$ cat src/rtl/log_scale_mul_sched_pkg.sv
// Shared constants and types for the log-scale multiplier scheduler.
package lsm_pkg;

    localparam int FLOAT_LEN     = 16;
    localparam int EXP_LEN       = 5;
    localparam int MANT_LEN      = 10;
    localparam int LUT_SIZE      = 128;
    localparam int MUL_LAT       = 4;
    localparam int LSM_NUM_REQ   = 4;
    localparam int ADDR_W        = $clog2(LUT_SIZE);
    localparam int TAG_ID_W      = (LSM_NUM_REQ > 1) ? $clog2(LSM_NUM_REQ) : 1;

    typedef enum logic [1:0] {
        LOAD = 2'd0,
        TAIL = 2'd1,
        RUN  = 2'd2
    } lsm_state_e;

    typedef struct packed {
        logic                valid;
        logic [TAG_ID_W-1:0] id;
    } lsm_tag_t;

endpackage

$ cat src/rtl/log_scale_mul_sched_if.sv
// Requester-side handshake bundle: operand requests in, tagged results out.
interface log_scale_mul_sched_if #(
    parameter int NUM_REQ = lsm_pkg::LSM_NUM_REQ
);
    import lsm_pkg::*;

    logic [NUM_REQ-1:0]           req_valid;
    logic [NUM_REQ*FLOAT_LEN-1:0] req_a;
    logic [NUM_REQ*FLOAT_LEN-1:0] req_b;
    logic [NUM_REQ-1:0]           req_ready;
    logic [NUM_REQ-1:0]           resp_valid;
    logic [FLOAT_LEN-1:0]         resp_result;

    modport master (
        output req_valid, req_a, req_b,
        input  req_ready, resp_valid, resp_result
    );

    modport slave (
        input  req_valid, req_a, req_b,
        output req_ready, resp_valid, resp_result
    );

endinterface

$ cat src/rtl/log_scale_mul_sched_arbiter.sv
// Round-robin arbiter: one grant per cycle, search starts just past the last winner.
module lsm_rr_arbiter #(
    parameter  int NUM_REQ = 4,
    localparam int ID_W    = (NUM_REQ > 1) ? $clog2(NUM_REQ) : 1
) (
    input  logic               clk,
    input  logic               rst,
    input  logic [NUM_REQ-1:0] req,
    input  logic               advance,
    output logic [NUM_REQ-1:0] gnt,
    output logic [ID_W-1:0]    gnt_idx
);

    if (NUM_REQ == 1) begin : g_single
        assign gnt     = req & {NUM_REQ{advance}};
        assign gnt_idx = '0;
    end else begin : g_rr
        logic [ID_W-1:0] rr_ptr;
        logic [ID_W-1:0] cand;
        logic            found;

        // Rotating priority search over the requesters, gated by advance.
        always_comb begin
            gnt     = '0;
            gnt_idx = '0;
            found   = 1'b0;
            cand    = '0;
            for (int k = 1; k <= NUM_REQ; k++) begin
                cand = ID_W'((int'(rr_ptr) + k) % NUM_REQ);
                if (!found && advance && req[cand]) begin
                    gnt[cand] = 1'b1;
                    gnt_idx   = cand;
                    found     = 1'b1;
                end
            end
        end

        // Pointer only moves on an actual grant so an idle cycle keeps fairness.
        always_ff @(posedge clk) begin
            if (rst) begin
                rr_ptr <= ID_W'(NUM_REQ - 1);
            end else if (found) begin
                rr_ptr <= gnt_idx;
            end
        end
    end

endmodule

$ cat src/rtl/log_scale_mul_sched.sv
// Log-scale multiplier controller: loads the LUTs from ROM after reset, then
// shares the multiplier between requesters and routes tagged results back.
//
//   state | meaning
//   LOAD  | streaming ROM addresses 0..LUT_SIZE-1, one read per cycle
//   TAIL  | reads finished, waiting for the final LUT write to land
//   RUN   | tables loaded, arbitration enabled (terminal until rst)
module log_scale_mul_sched
    import lsm_pkg::*;
#(
    parameter int NUM_REQ = LSM_NUM_REQ
) (
    input  logic                 clk,
    input  logic                 rst,
    log_scale_mul_sched_if.slave bus,
    output logic                 init_done,
    output logic                 idle,
    output logic                 rom_rd_en,
    output logic [ADDR_W-1:0]    rom_addr,
    input  logic [MANT_LEN-1:0]  rom_log2_data,
    input  logic [FLOAT_LEN-1:0] rom_exp2_data,
    output logic                 mul_rst_n,
    output logic                 mul_lut_wr_en,
    output logic [MANT_LEN-1:0]  mul_log2_lut_data,
    output logic [FLOAT_LEN-1:0] mul_exp2_lut_data,
    output logic [FLOAT_LEN-1:0] mul_a,
    output logic [FLOAT_LEN-1:0] mul_b,
    input  logic [FLOAT_LEN-1:0] mul_result
);

    localparam int ID_W = (NUM_REQ > 1) ? $clog2(NUM_REQ) : 1;

    lsm_state_e          state_q;
    lsm_state_e          state_d;
    logic [ADDR_W:0]     addr_cnt;
    logic                rd_en_d;
    logic                init_done_d;
    logic [NUM_REQ-1:0]  gnt;
    logic [ID_W-1:0]     gnt_idx;
    lsm_tag_t            tag_in;
    lsm_tag_t            tag_pipe [MUL_LAT+1];
    logic                pipe_busy;

    assign mul_rst_n         = ~rst;
    assign mul_log2_lut_data = rom_log2_data;
    assign mul_exp2_lut_data = rom_exp2_data;

    // State register.
    always_ff @(posedge clk) begin
        if (rst) begin
            state_q <= LOAD;
        end else begin
            state_q <= state_d;
        end
    end

    // Next-state: leave TAIL only once the last read strobe has dropped, so
    // its write-enable cycle is the final one before RUN.
    always_comb begin
        state_d = state_q;
        case (state_q)
            LOAD: if (addr_cnt == (ADDR_W+1)'(LUT_SIZE - 1)) state_d = TAIL;
            TAIL: if (!rom_rd_en) state_d = RUN;
            RUN:  state_d = RUN;
            default: state_d = LOAD;
        endcase
    end

    // Output decode feeding the registered control outputs.
    always_comb begin
        rd_en_d     = (state_q == LOAD);
        init_done_d = (state_d == RUN);
    end

    // ROM read sequencing and LUT write enable (one cycle behind the read).
    always_ff @(posedge clk) begin
        if (rst) begin
            rom_rd_en     <= 1'b0;
            rom_addr      <= '0;
            addr_cnt      <= '0;
            mul_lut_wr_en <= 1'b0;
            init_done     <= 1'b0;
        end else begin
            rom_rd_en     <= rd_en_d;
            mul_lut_wr_en <= rom_rd_en;
            init_done     <= init_done_d;
            if (rd_en_d) begin
                rom_addr <= addr_cnt[ADDR_W-1:0];
                addr_cnt <= addr_cnt + 1'b1;
            end
        end
    end

    lsm_rr_arbiter #(
        .NUM_REQ (NUM_REQ)
    ) u_arb (
        .clk     (clk),
        .rst     (rst),
        .req     (bus.req_valid),
        .advance (init_done),
        .gnt     (gnt),
        .gnt_idx (gnt_idx)
    );

    assign bus.req_ready = gnt;

    // Register the winner's operands; idle cycles present zeros.
    always_ff @(posedge clk) begin
        if (rst) begin
            mul_a <= '0;
            mul_b <= '0;
        end else if (|gnt) begin
            mul_a <= bus.req_a[int'(gnt_idx)*FLOAT_LEN +: FLOAT_LEN];
            mul_b <= bus.req_b[int'(gnt_idx)*FLOAT_LEN +: FLOAT_LEN];
        end else begin
            mul_a <= '0;
            mul_b <= '0;
        end
    end

    assign tag_in = '{valid: (|gnt), id: TAG_ID_W'(gnt_idx)};

    // Tag pipe tracks the multiplier latency plus the operand register.
    always_ff @(posedge clk) begin
        if (rst) begin
            for (int i = 0; i <= MUL_LAT; i++) begin
                tag_pipe[i] <= '0;
            end
        end else begin
            tag_pipe[0] <= tag_in;
            for (int i = 1; i <= MUL_LAT; i++) begin
                tag_pipe[i] <= tag_pipe[i-1];
            end
        end
    end

    // Any in-flight tag means the multiplier is busy.
    always_comb begin
        pipe_busy = 1'b0;
        for (int i = 0; i <= MUL_LAT; i++) begin
            pipe_busy = pipe_busy | tag_pipe[i].valid;
        end
    end

    assign bus.resp_valid  = tag_pipe[MUL_LAT].valid ?
                             (NUM_REQ'(1) << tag_pipe[MUL_LAT].id) : '0;
    assign bus.resp_result = mul_result;
    assign idle            = init_done & ~pipe_busy;

endmodule

$ cat src/flat_wrapper.sv
// flat-port wrapper written by rule: the top's interface ports become plain ports
module log_scale_mul_sched_flat import lsm_pkg::*;
#(
    parameter int NUM_REQ = LSM_NUM_REQ
)
  (clk, rst, init_done, idle, rom_rd_en, rom_addr, rom_log2_data, rom_exp2_data, mul_rst_n, mul_lut_wr_en, mul_log2_lut_data, mul_exp2_lut_data, mul_a, mul_b, mul_result, bus_req_valid, bus_req_a, bus_req_b, bus_req_ready, bus_resp_valid, bus_resp_result);
  log_scale_mul_sched_if #(.NUM_REQ(NUM_REQ)) bus_i ();
  input  logic clk;
  input  logic rst;
  output logic init_done;
  output logic idle;
  output logic rom_rd_en;
  output logic [ADDR_W-1:0] rom_addr;
  input  logic [MANT_LEN-1:0] rom_log2_data;
  input  logic [FLOAT_LEN-1:0] rom_exp2_data;
  output logic mul_rst_n;
  output logic mul_lut_wr_en;
  output logic [MANT_LEN-1:0] mul_log2_lut_data;
  output logic [FLOAT_LEN-1:0] mul_exp2_lut_data;
  output logic [FLOAT_LEN-1:0] mul_a;
  output logic [FLOAT_LEN-1:0] mul_b;
  input  logic [FLOAT_LEN-1:0] mul_result;
  input wire logic [$bits(bus_i.req_valid)-1:0] bus_req_valid;
  input wire logic [$bits(bus_i.req_a)-1:0] bus_req_a;
  input wire logic [$bits(bus_i.req_b)-1:0] bus_req_b;
  output wire logic [$bits(bus_i.req_ready)-1:0] bus_req_ready;
  output wire logic [$bits(bus_i.resp_valid)-1:0] bus_resp_valid;
  output wire logic [$bits(bus_i.resp_result)-1:0] bus_resp_result;
  assign bus_i.req_valid = bus_req_valid;
  assign bus_i.req_a = bus_req_a;
  assign bus_i.req_b = bus_req_b;
  assign bus_req_ready = bus_i.req_ready;
  assign bus_resp_valid = bus_i.resp_valid;
  assign bus_resp_result = bus_i.resp_result;
  log_scale_mul_sched #(.NUM_REQ(NUM_REQ)) u_core (.clk(clk), .rst(rst), .bus(bus_i), .init_done(init_done), .idle(idle), .rom_rd_en(rom_rd_en), .rom_addr(rom_addr), .rom_log2_data(rom_log2_data), .rom_exp2_data(rom_exp2_data), .mul_rst_n(mul_rst_n), .mul_lut_wr_en(mul_lut_wr_en), .mul_log2_lut_data(mul_log2_lut_data), .mul_exp2_lut_data(mul_exp2_lut_data), .mul_a(mul_a), .mul_b(mul_b), .mul_result(mul_result));
endmodule
$ cat config.mk
export PLATFORM = ihp-sg13g2
export DESIGN_NAME = log_scale_mul_sched_flat
export DESIGN_NICKNAME = d
export VERILOG_FILES = /design/src/rtl/log_scale_mul_sched_pkg.sv /design/src/rtl/log_scale_mul_sched_if.sv /design/src/rtl/log_scale_mul_sched_arbiter.sv /design/src/rtl/log_scale_mul_sched.sv /design/src/flat_wrapper.sv
export SDC_FILE = /design/constraint.sdc
export NUM_CORES = 1
export LEC_CHECK = 0
export ABC_AREA = 1
export BUFFER_PORTS_ARGS = -buffer_cell sg13g2_buf_2
export CAP_MARGIN = 0
export CORE_MARGIN = 20
export CORE_UTILIZATION = 47
export CTS_BUF_LIST = sg13g2_buf_8 sg13g2_buf_16
export DETAILED_ROUTE_END_ITERATION = 6
export GPL_TIMING_DRIVEN = 0
export HOLD_SLACK_MARGIN = 0.08
export PLACE_DENSITY = 0.83
export SETUP_SLACK_MARGIN = 0.2
export SLEW_MARGIN = 0
export SYNTH_ARGS = -nofsm -noshare
export SYNTH_HDL_FRONTEND = slang
export SYNTH_SLANG_ARGS = --single-unit
$ cat constraint.sdc
create_clock -name clk -period 2.01 [get_ports clk]
set_clock_uncertainty 0.05 [all_clocks]
set_input_delay 0.201 -clock clk [delete_from_list [all_inputs] [get_ports clk]]
set_output_delay 0.201 -clock clk [all_outputs]
set_load 0.01 [all_outputs]
==> results.md, run 1 <==
* Run status: finished, violations left
* Failing checks: max-fanout violations
* Crit path time final at 1.91 ns
* P per Cell Area at 619 nW/µm²
* Maximum vdd drop at 0.00920 V
* CTS root buf: buf_8
* DR pass1 iterations at 4
* CTS Sinks at 68
* GR Layer Usage Metal3 at 18.5%
* Clock power share at 21.6%
* Cell Int Power at 5.36 mW
* Critical path class: flop to output pin
* GR peak layer: Metal2
* Initial antenna violation count at 0
* Port buffer count at 226
* Antenna-violating nets left at 0
* Crit path max fanout at 7
* Post-DR wirelength/cell at 26.8 µm
* Final count of pins violating max slew at 0
* Critical path startpoint: u_core.u_arb.g_rr.rr_ptr[0]
* Number of instances in the placed design at 920
* RSZ-0062 raised after global routing: true
* # fillers at 664
* First-pass GRT wire length at 35.2 mm
* Final Power at 7.92 mW
* Design area at 12,800 µm²
* Reg clk slew, reported paths at 0.03 ns
* Metal2 Use GR at 27.0%
* Max incr delay on CP at 0.18 ns
* Static leakage at 324 nW
* Psw at 2.56 mW
* Comb pwr share at 50.6%
* Residual DRC at 0
* CP Launch Type: flop
* H-tree levels at 4
* GP Congestion at 0.683
* Max-fanout violation count at 1
* Core box area at 16,000 µm²
* Syn Inst Count at 591
* Hold Crit Start: rst
* Critical-path top delay cell: dfrbpq_2
* Vias in the first global route at 4,972
* Total track usage at 11.2%
* Seq/Total Area, Yosys at 42.9%
* Layout cell share with drive strength beyond 1 at 42.0%
* CP Data Required Time at 1.76 ns
* Metal3 wire length at 11.8 mm
* Starting Density at 48.6%
* Switching part of the total power at 32.3%
* Slew Limit Headroom at 91.0%
* Post-placement setup slack at -0.265 ns
* Routed length on Metal2 at 13.1 mm
* # rows at 33
* Hold_ws at 0.107 ns
* Synthesis Warnings at 2
* Ports at 270
* Nets@finish at 1,147
* Final core utilization at 80.0%
* Critical path, cell by cell: buf_8, buf_16, buf_16, o21ai_1, nand2_1, nand2_2, inv_2, nand3_1, buf_2, buf_1, inv_1, nand2b_1, nand3_1, buf_2
* Yosys reg bits at 68
* Post-synthesis cell type count at 22
* DR WL Metal4 at 1.33 mm
* WL final at 26.3 mm
* Grt ovf at 0
* Chip Height at 169 µm
* Placed Instance Area at 10,600 µm²
* TritonCTS clock tree: built
* Final setup violation count at 0
* TritonCTS buffer count at 17
* Ant diodes at 0
* Post-DR vias/cell at 5.22
* Largest net degree at the start of global routing at 17
* Die area at 28,400 µm²
* Critical Path AT at 1.66 ns
* Post-DP HPWL at 19.8 mm
* Reg2reg start: u_core.u_arb.g_rr.rr_ptr[0]
* Die Width at 169 µm
* Area Growth Syn to Fin at 64.5%
* Worst slew pin tran at 0.227 ns
* Final std cells w/o fill at 981
* Mapped Area at 7770 µm²
* Clock Path Buffers at 2
* Metal4 Usage GRT at 0.273%
* Tcrit/Tclk final at 95.0%
* Initial DRC count at 323
* Fin. Hold Viols at 0
* Clk Latency, worst-skew pair at 0.29 ns
* Maxcap violations at 0
* Reg power frac at 27.7%
* Slack of the critical path at 0.0997 ns
* Syn Area/Cell at 13.2 µm²
* Critical Path End Type: output pin
* Worst min-delay path category: primary input to flop
* Vias post-DR at 5,120
* Tap Count at 0
* F_max at 523 MHz
* Setup TNS at 0 ns
-- power groups by stage --
stage	clock network (mW)	registers (mW)	logic, mW
after detailed placement	0	2.21	2.57
after floorplan	0	2.24	1.65
after global routing	1.79	2.21	4.30
after CTS	1.73	2.19	2.91
after global placement	0	2.20	2.37
final	1.71	2.20	4.01
-- final cells by class --
type | instances | area (µm²) | share of cell area, %
inverter | 36 | 225 | 1.76
multi-input combinational | 405 | 3700 | 29.0
clock inverter | 12 | 65.3 | 0.511
buffer | 81 | 1010 | 7.89
timing repair buffer | 294 | 3210 | 25.1
sequential | 68 | 3330 | 26.1
tie | 68 | 494 | 3.86
clock buffer | 17 | 749 | 5.86
-- sequential cells by signal, summed over array words and instances (netlist names) --
name and flops:
u_core.u_arb.g_rr.rr_ptr 2, u_core.addr_cnt 8, u_core.mul_a 16, u_core.tag_pipe 15, u_core.rom_rd_en 1, u_core.state_q 2, u_core.mul_b 16, u_core.rom_addr 7
u_core.mul_lut_wr_en 1
-- placed cells by master, fill, tap and decap left out, drive strengths merged --
master and n:
a21oi 78, and3 1, buf 392, dfrbpq 68, inv 48, nand2 112
nand2b 2, nand3 73, nand4 4, nor2 95, nor2b 16, nor3 14
o21ai 9, tiehi 68, xnor2 1
-- synthesized netlist by cell type, drive strengths merged --
library cell,instances,share of area [%]
xnor2,1,0.19
buf,81,10
nand4,4,0.56
o21ai,9,1.1
and3,1,0.16
nor2b,16,1.9
nor3,14,1.6
nor2,95,10
a21oi,78,9.2
inv,36,2.6
nand3,73,8.5
nand2,112,11
dfrbpq,68,43
nand2b,2,0.23
tiehi,1,0.093
-- critical path, delay by kind of cell (launching register included) --
kind | cells | cell delay [ns]
buf+inv | 8 | 0.65
simple gates | 5 | 0.41
flops | 1 | 0.18
compound gates | 1 | 0.13
-- kinds of logic after synthesis --
kind of cell           Yosys count  synth area share, %
AO/OA/AOI/OAI                   87                 10.2
XOR/XNOR                         1                0.187
buffers and inverters          117                 12.6
flip-flops                      68                 42.9
other                            1               0.0934
AND/OR/NAND/NOR                317                 34.1
-- metal layers --
layer   vias up  share of wire (%)
Metal5        -               0.16
Metal4        9                5.0
Metal1     2635                  -
Metal2     2260                 50
Metal3      216                 45
-- final timing paths --
path	depth (start not counted)	endpoint	slack, ns
worst max-delay path	14	bus_req_ready[3]	0.1
worst min-delay path	3	u_core.tag_pipe[0][9]	0.11
worst max register to register	20	u_core.mul_b[13]	0.11
worst min register to register	1	u_core.tag_pipe[0][7]	0.21
-- what timing repair did --
| item | 4_1_cts | 5_1_grt |
|---|---|---|
| setup buffers | 13 | 19 |
| pin swaps | 9 | 49 |
| hold buffers | 0 | 0 |
| gates resized for setup | 72 | 102 |
| endpoints found under the setup margin | 41 | 39 |
Power figures use the tool's default switching activity.
==> inputs of run 2 (changes only) <==
- ABC_AREA: 1 -> 0
- CORE_UTILIZATION: 47 -> 46
- CTS_CLUSTER_DIAMETER: not set -> 30
- PLACE_DENSITY: 0.83 -> 0.82
==> run 2 against run 1 <==
  * Core utilization fell by 3.9 points
  * Sequential cell count did not move
  * The run still ends with max-fanout violations unresolved
  * Total power fell by 34%
  * Non-clock buffer count fell by 5
  * Global-route usage rose by 0.086 points
  * Combinational power fell by 67%
  * Area after synthesis fell by 3.6%
==> results.md, run 2 <==
* Seq/Total Area, Yosys at 44.5% (was 42.9%)
* Chip Height at 168 µm (was 169 µm)
* CP Data Required Time at 2.13 ns (was 1.76 ns)
* Top Registers: u_core.mul_a: 16 flops, u_core.mul_b: 16 flops, u_core.tag_pipe: 15 flops (unchanged)
* Final Power at 5.24 mW (was 7.92 mW)
* Failing checks: max-fanout violations (unchanged)
* CTS Sinks at 68 (unchanged)
* Clk Latency, worst-skew pair at 0.29 ns (about the same)
* # fillers at 639 (was 664)
* Post-DR wirelength/cell at 29.0 µm (was 26.8 µm)
* Clock power share at 32.7% (was 21.6%)
* Critical path's top delay family: buffers and inverters (unchanged)
* Antenna-violating nets left at 0 (unchanged)
* Worst path buffer plus inverter count at 7 (was 8)
* Synth Flop Type: dfrbpq_1 (unchanged)
* Critical-path top delay cell: a221oi_1 (was dfrbpq_2)
* Core box area at 15,900 µm² (was 16,000 µm²)
* Nets@finish at 1,033 (was 1,147)
* Die Width at 168 µm (was 169 µm)
* Placed Instance Area at 10,200 µm² (was 10,600 µm²)
* Comb pwr share at 25.1% (was 50.6%)
* Final count of pins violating max slew at 0 (unchanged)
* Largest net degree at the start of global routing at 17 (unchanged)
* Max incr delay on CP at 0.23 ns (was 0.18 ns)
* Area Growth Syn to Fin at 61.2% (was 64.5%)
* Total track usage at 11.3% (was 11.2%)
* Hold_ws at 0.0859 ns (was 0.107 ns)
* First-pass GRT wire length at 35.0 mm (was 35.2 mm)
* Synth area leader: dfrbpq_1 (unchanged)
* Reg clk slew, reported paths at 0.03 ns (about the same)
* Vias post-DR at 4,715 (was 5,120)
* Yosys top cell area share at 44.5% (was 42.9%)
* Maximum vdd drop at 0.00555 V (was 0.00920 V)
* RSZ-0062 raised after global routing: false (was true)
* Crit path top cell by count: buf_8
* Post-DR vias/cell at 5.44 (was 5.22)
* Post-synthesis cell type count at 34 (was 22)
* Worst slew pin tran at 0.211 ns (was 0.227 ns)
* Metal3 wire length at 8.87 mm (was 11.8 mm)
* Slew Limit Headroom at 91.6% (was 91.0%)
* Residual DRC at 0 (unchanged)
* Syn Area/Cell at 15.7 µm² (was 13.2 µm²)
* Slack of the critical path at 0.206 ns (was 0.0997 ns)
* Final setup violation count at 0 (unchanged)
* Static leakage at 363 nW (was 324 nW)
* H-tree levels at 4 (unchanged)
* Clock Path Buffers at 2 (unchanged)
* Critical Path AT at 1.92 ns (was 1.66 ns)
* Top post-synthesis cells by count: 68 x dfrbpq_1, 58 x buf_1, 52 x a21oi_1 (was 104 x nand2_1, 77 x a21oi_1, 73 x nand3_1)
* Tap Count at 0 (unchanged)
* Die area at 28,100 µm² (was 28,400 µm²)
* Most common cell after layout, fill and taps aside: buf_2 (unchanged)
* Run status: finished, violations left (unchanged)
* P per Cell Area at 434 nW/µm² (was 619 nW/µm²)
* Fin. Hold Viols at 0 (unchanged)
* Switching part of the total power at 21.9% (was 32.3%)
* WL final at 25.2 mm (was 26.3 mm)
* Mapped Area at 7490 µm² (was 7770 µm²)
* # rows at 33 (unchanged)
* Yosys reg bits at 68 (unchanged)
* Syn Inst Count at 478 (was 591)
* Port buffer count at 225 (was 226)
* Synthesis Warnings at 2 (unchanged)
* Vias in the first global route at 4,476 (was 4,972)
* Routed length on Metal2 at 14.6 mm (was 13.1 mm)
* Max-fanout violation count at 1 (unchanged)
* Most frequent cell after synthesis: dfrbpq_1 (was nand2_1)
* Ports at 270 (unchanged)
* Initial antenna violation count at 0 (unchanged)
* Post-placement setup slack at -0.335 ns (was -0.265 ns)
* Final std cells w/o fill at 867 (was 981)
* Post-DP HPWL at 19.3 mm (was 19.8 mm)
* F_max at 554 MHz (was 523 MHz)
* Grt ovf at 0 (unchanged)
* Initial DRC count at 335 (was 323)
* Ranking of synthesized cells by area: dfrbpq_1 44%, mux2_1 9.0%, a21oi_1 6.3% (was dfrbpq_1 43%, nand2_1 9.7%, a21oi_1 9.0%)
* Starting Density at 47.2% (was 48.6%)
* Reg power frac at 42.3% (was 27.7%)
* Critical path class: flop to flop (was flop to output pin)
* DR WL Metal4 at 1.70 mm (was 1.33 mm)
* Design area at 12,100 µm² (was 12,800 µm²)
* Critical path, cell by cell: buf_8, buf_16, buf_8, nand2b_1, o21ai_1, nand2_1, a221oi_1, buf_2, buf_8, buf_8, buf_16, mux2_1, nand2b_1, o21ai_1 (was buf_8, buf_16, buf_16, o21ai_1, nand2_1, nand2_2, inv_2, nand3_1, buf_2, buf_1, inv_1, nand2b_1, nand3_1, buf_2)
* Cell Int Power at 4.09 mW (was 5.36 mW)
* CTS root buf: buf_8 (unchanged)
* Crit path max fanout at 8 (was 7)
* TritonCTS buffer count at 17 (unchanged)
* Psw at 1.15 mW (was 2.56 mW)
* Ant diodes at 0 (unchanged)
* Tcrit/Tclk final at 89.7% (was 95.0%)
* Maxcap violations at 0 (unchanged)
* Most frequent cells in the layout: 234 x buf_2, 74 x buf_1, 68 x dfrbpq_1, 68 x tiehi, 51 x nor2b_1 (was 238 x buf_2, 87 x nand2_1, 81 x buf_1, 73 x nand3_1, 68 x tiehi)
* Layout cell share with drive strength beyond 1 at 36.1% (was 42.0%)
* TritonCTS clock tree: built (unchanged)
* Worst min-delay path category: primary input to flop (unchanged)
* GP Congestion at 0.626 (was 0.683)
* DR pass1 iterations at 4 (unchanged)
* CP Launch Type: flop (unchanged)
* Crit path time final at 1.80 ns (was 1.91 ns)
* Number of instances in the placed design at 797 (was 920)
* Critical Path End Type: flop (was output pin)
run 2: final timing paths:
check	start	to	slack [ns]	cells after the start
max	u_core.u_arb.g_rr.rr_ptr[1]	u_core.mul_b[8]	0.21	14
min	bus_req_a[52]	u_core.mul_a[4]	0.09	3
max reg2reg	u_core.u_arb.g_rr.rr_ptr[1]	u_core.mul_b[8]	0.21	14
min reg2reg	u_core.tag_pipe[0][0]	u_core.tag_pipe[0][3]	0.20	1
run 2: metrics by stage:
stage          setup TNS (ns)  utilization (%)
2_1_floorplan               0                -
3_5_place_dp            -4.68             64.4
6_report                    0             76.1
3_3_place_gp                0             63.1
4_1_cts                     0             72.7
5_1_grt                     0             76.1
run 2: metal layers:
metal   GRT usage [%]  share of wire [%]
Metal3           14.4                 35
Metal2           32.2                 58
Metal4          0.860                6.7
Metal5              0              0.048
run 2: power groups by stage:
stage	Clock, mW	Sequential (mW)	Combinational, mW
2_1_floorplan	0	2.26	0.639
3_3_place_gp	0	2.22	1.06
3_5_place_dp	0	2.23	1.12
4_1_cts	1.73	2.21	1.19
5_1_grt	1.79	2.22	1.40
6_report	1.71	2.21	1.31
run 2: cells by family (layout without fill, tap and decap cells):
kind of cell,Yosys count,in the layout,share of synthesized area [%]
other cells,1,68,0.0969
buf+inv,87,409,11.3
mux,37,37,8.96
flops,68,68,44.5
compound gates,104,104,13.1
simple gates,173,173,20.6
xor+xnor,8,8,1.55
run 2: worst min-delay path: stages:
cell	delay, ns
buf_2	0.06
a21oi_1	0.07
o21ai_1	0.06
run 2: final cells by class:
class	instances	area [µm²]	share of cell area (%)
plain buffers	77	876	7.26
tie cells	68	494	4.09
clock buffers	17	749	6.21
multi-input cells	322	3380	28.0
repair buffers	293	3110	25.8
inverters	10	61.7	0.511
flip-flops and latches	68	3330	27.6
clock inverters	12	65.3	0.541
run 2: repair_timing:
action	in CTS	in global routing
setup endpoints to repair	38	37
cloned	0	0
hold endpoints to repair	20	2
pin swaps	7	16
setup buffers	7	12
gates resized for setup	33	59
hold buffers	20	2
==> inputs of run 3 (changes only) <==
- PLACE_DENSITY: 0.82 -> 0.88
==> run 3 against run 2 <==
  * The run still ends with max-fanout violations unresolved
  * Critical endpoint is now u_core.mul_a[10]
  * First-iteration DRC count is 3.9% lower
  * Register-to-register slack hardly changed
  * Largest cell class unchanged
  * Highest routed layer is now Metal4
  * Non-clock buffer count is 7 lower
  * Critical path depth stayed put
  * Clock-buffer cell count stayed put
==> results.md, run 3 (synthesis gave the netlist of run 2 again) <==
* Die Width at 168 µm (unchanged)
* Design area at 11,900 µm² (was 12,100 µm²)
* Critical path class: flop to flop (unchanged)
* Crit path max fanout at 8 (unchanged)
* Comb pwr share at 25.8% (was 25.1%)
* Cell Int Power at 4.12 mW (was 4.09 mW)
* Vias in the first global route at 4,561 (was 4,476)
* Critical path, cell by cell: buf_8, buf_16, buf_16, nand2b_1, o21ai_1, nand2_1, a221oi_1, buf_4, buf_8, buf_1, buf_2, buf_8, a21oi_1, o21ai_1 (was buf_8, buf_16, buf_8, nand2b_1, o21ai_1, nand2_1, a221oi_1, buf_2, buf_8, buf_8, buf_16, mux2_1, nand2b_1, o21ai_1)
* WL final at 24.9 mm (was 25.2 mm)
* Critical Path AT at 1.89 ns (was 1.92 ns)
* Layout cell share with drive strength beyond 1 at 35.1% (was 36.1%)
* Switching part of the total power at 22.0% (was 21.9%)
* Static leakage at 368 nW (was 363 nW)
* Critical path's top delay family: buffers and inverters (unchanged)
* Chip Height at 168 µm (unchanged)
* Initial DRC count at 322 (was 335)
* FF+latch area at 3330 µm² (unchanged)
* Crit path top cell by count: buf_8 (unchanged)
* Worst path buffer plus inverter count at 8 (was 7)
* Post-DR vias/cell at 5.51 (was 5.44)
* Post-DP HPWL at 19.2 mm (was 19.3 mm)
* Slew Limit Headroom at 92.8% (was 91.6%)
* Max incr delay on CP at 0.20 ns (was 0.23 ns)
* Final count of pins violating max slew at 0 (unchanged)
* CTS root buf: buf_8 (unchanged)
* Initial antenna violation count at 0 (unchanged)
* Die area at 28,100 µm² (unchanged)
* Residual DRC at 0 (unchanged)
* Psw at 1.16 mW (was 1.15 mW)
* Core box area at 15,900 µm² (unchanged)
* Clock power share at 32.2% (was 32.7%)
* First-pass GRT wire length at 34.5 mm (was 35.0 mm)
* Worst min-delay path category: primary input to flop (unchanged)
* Antenna-violating nets left at 0 (unchanged)
* Final setup violation count at 0 (unchanged)
* Grt ovf at 0 (unchanged)
* Setup TNS at 0 ns (unchanged)
* Critical-path top delay cell: a221oi_1 (unchanged)
* Clock Path Buffers at 2 (unchanged)
* RSZ-0062 raised after global routing: false (unchanged)
* Critical Path End Type: flop (unchanged)
* Most common cell after layout, fill and taps aside: buf_2 (unchanged)
* Worst slew pin tran at 0.181 ns (was 0.211 ns)
* Fin. Hold Viols at 0 (unchanged)
* Reg power frac at 42.0% (was 42.3%)
* Run status: finished, violations left (unchanged)
* Vias post-DR at 4,742 (was 4,715)
* Ports at 270 (unchanged)
* Placed Instance Area at 10,200 µm² (unchanged)
* Starting Density at 47.2% (unchanged)
* Largest net degree at the start of global routing at 17 (unchanged)
* Multi-input logic area at 3350 µm² (was 3380 µm²)
* CP Launch Type: flop (unchanged)
* H-tree levels at 4 (unchanged)
* CP Data Required Time at 2.10 ns (was 2.13 ns)
* Final std cells w/o fill at 860 (was 867)
* Maximum vdd drop at 0.0118 V (was 0.00555 V)
* Reg clk slew, reported paths at 0.03 ns (about the same)
* CTS Sinks at 68 (unchanged)
* Tcrit/Tclk final at 89.6% (was 89.7%)
* DR pass1 iterations at 4 (unchanged)
* Most frequent cells in the layout: 234 x buf_2, 75 x buf_1, 68 x dfrbpq_1, 68 x tiehi, 51 x nor2b_1 (was 234 x buf_2, 74 x buf_1, 68 x dfrbpq_1, 68 x tiehi, 51 x nor2b_1)
* GP Congestion at 0.646 (was 0.626)
* F_max at 555 MHz (was 554 MHz)
* Port buffer count at 225 (unchanged)
* Nets@finish at 1,026 (was 1,033)
* Area Growth Syn to Fin at 58.3% (was 61.2%)
* Crit path time final at 1.80 ns (about the same)
* Clk Latency, worst-skew pair at 0.29 ns (about the same)
* Total track usage at 11.1% (was 11.3%)
* Ant diodes at 0 (unchanged)
* TritonCTS clock tree: built (unchanged)
* Max-fanout violation count at 1 (unchanged)
* Tap Count at 0 (unchanged)
* Final Power at 5.28 mW (was 5.24 mW)
* Top Registers: u_core.mul_a: 16 flops, u_core.mul_b: 16 flops, u_core.tag_pipe: 15 flops (unchanged)
* # fillers at 664 (was 639)
* Post-DR wirelength/cell at 28.9 µm (was 29.0 µm)
* P per Cell Area at 445 nW/µm² (was 434 nW/µm²)
* Number of instances in the placed design at 797 (unchanged)
* TritonCTS buffer count at 17 (unchanged)
* # rows at 33 (unchanged)
* Maxcap violations at 0 (unchanged)
* Failing checks: max-fanout violations (unchanged)
run 3: cell count changes in the layout (fill, tap and decap cells not counted):
cell	change
dlygate4sd3_1	-5
inv_1	+1
buf_1	+1
nand2_2	-1
buf_4	+1
buf_8	-3
buf_16	-1
nor2_1	+1
a21oi_2	-5
nand2_1	+1
nor2_2	-1
a21oi_1	+5
inv_2	-1
run 3: final cells by class:
| cell class | count | share of cell area, % |
|---|---|---|
| Inverter | 10 | 0.505 |
| Buffer | 77 | 7.39 |
| Multi-Input combinational cell | 322 | 28.2 |
| Timing Repair Buffer | 286 | 24.8 |
| Clock buffer | 17 | 6.32 |
| Sequential cell | 68 | 28.1 |
| Tie cell | 68 | 4.16 |
| Clock inverter | 12 | 0.551 |
run 3: per-layer routing:
layer / wire length, µm / share of wire [%] / GRT usage (%) / vias up
Metal3: 9350 / 38 / 15.2 / 248
Metal2: 13800 / 55 / 31.0 / 2192
Metal4: 1750 / 7.0 / 0.341 / 0
Metal1: - / - / - / 2302
Metal5: 0 / 0 / 0 / -
run 3: worst paths after layout:
check,start,endpoint,slack [ns],depth (start not counted)
setup reg to reg,u_core.u_arb.g_rr.rr_ptr[1],u_core.mul_a[10],0.21,14
hold reg to reg,u_core.tag_pipe[0][0],u_core.tag_pipe[0][3],0.20,1
hold / removal,bus_req_b[58],u_core.mul_b[10],0.09,3
setup / recovery,u_core.u_arb.g_rr.rr_ptr[1],u_core.mul_a[10],0.21,14
run 3: through the flow:
step | setup WS, ns | hold WS, ns | utilization, %
finish | 0.209 | 0.0904 | 74.8
CTS | 0.201 | 0.0809 | 72.7
detailed placement | -0.326 | 0.200 | 64.4
global placement | 0.272 | 0.198 | 63.1
global route | 0.135 | 0.0857 | 74.8
floorplan | 0.574 | 0.196 | -
run 3: power by group through the flow:
stage | Sequential (mW) | Combinational, mW | Clock, mW
after floorplan | 2.26 | 0.639 | 0
after global placement | 2.22 | 1.06 | 0
after detailed placement | 2.23 | 1.13 | 0
after CTS | 2.21 | 1.19 | 1.71
after global routing | 2.23 | 1.45 | 1.78
final | 2.22 | 1.36 | 1.70
run 3: worst min-delay path: stages:
cell     delay [ns]
buf_2          0.06
a21oi_1        0.07
o21ai_1        0.06
run 3: timing repair:
| action | in CTS | in global routing |
|---|---|---|
| setup endpoints to repair | 39 | 35 |
| gates cloned | 0 | 0 |
| hold buffers | 17 | 0 |
| setup buffers | 8 | 9 |
| endpoints found under the hold margin | 17 | 0 |
| gates resized for setup | 37 | 37 |
| pin swaps | 6 | 12 |
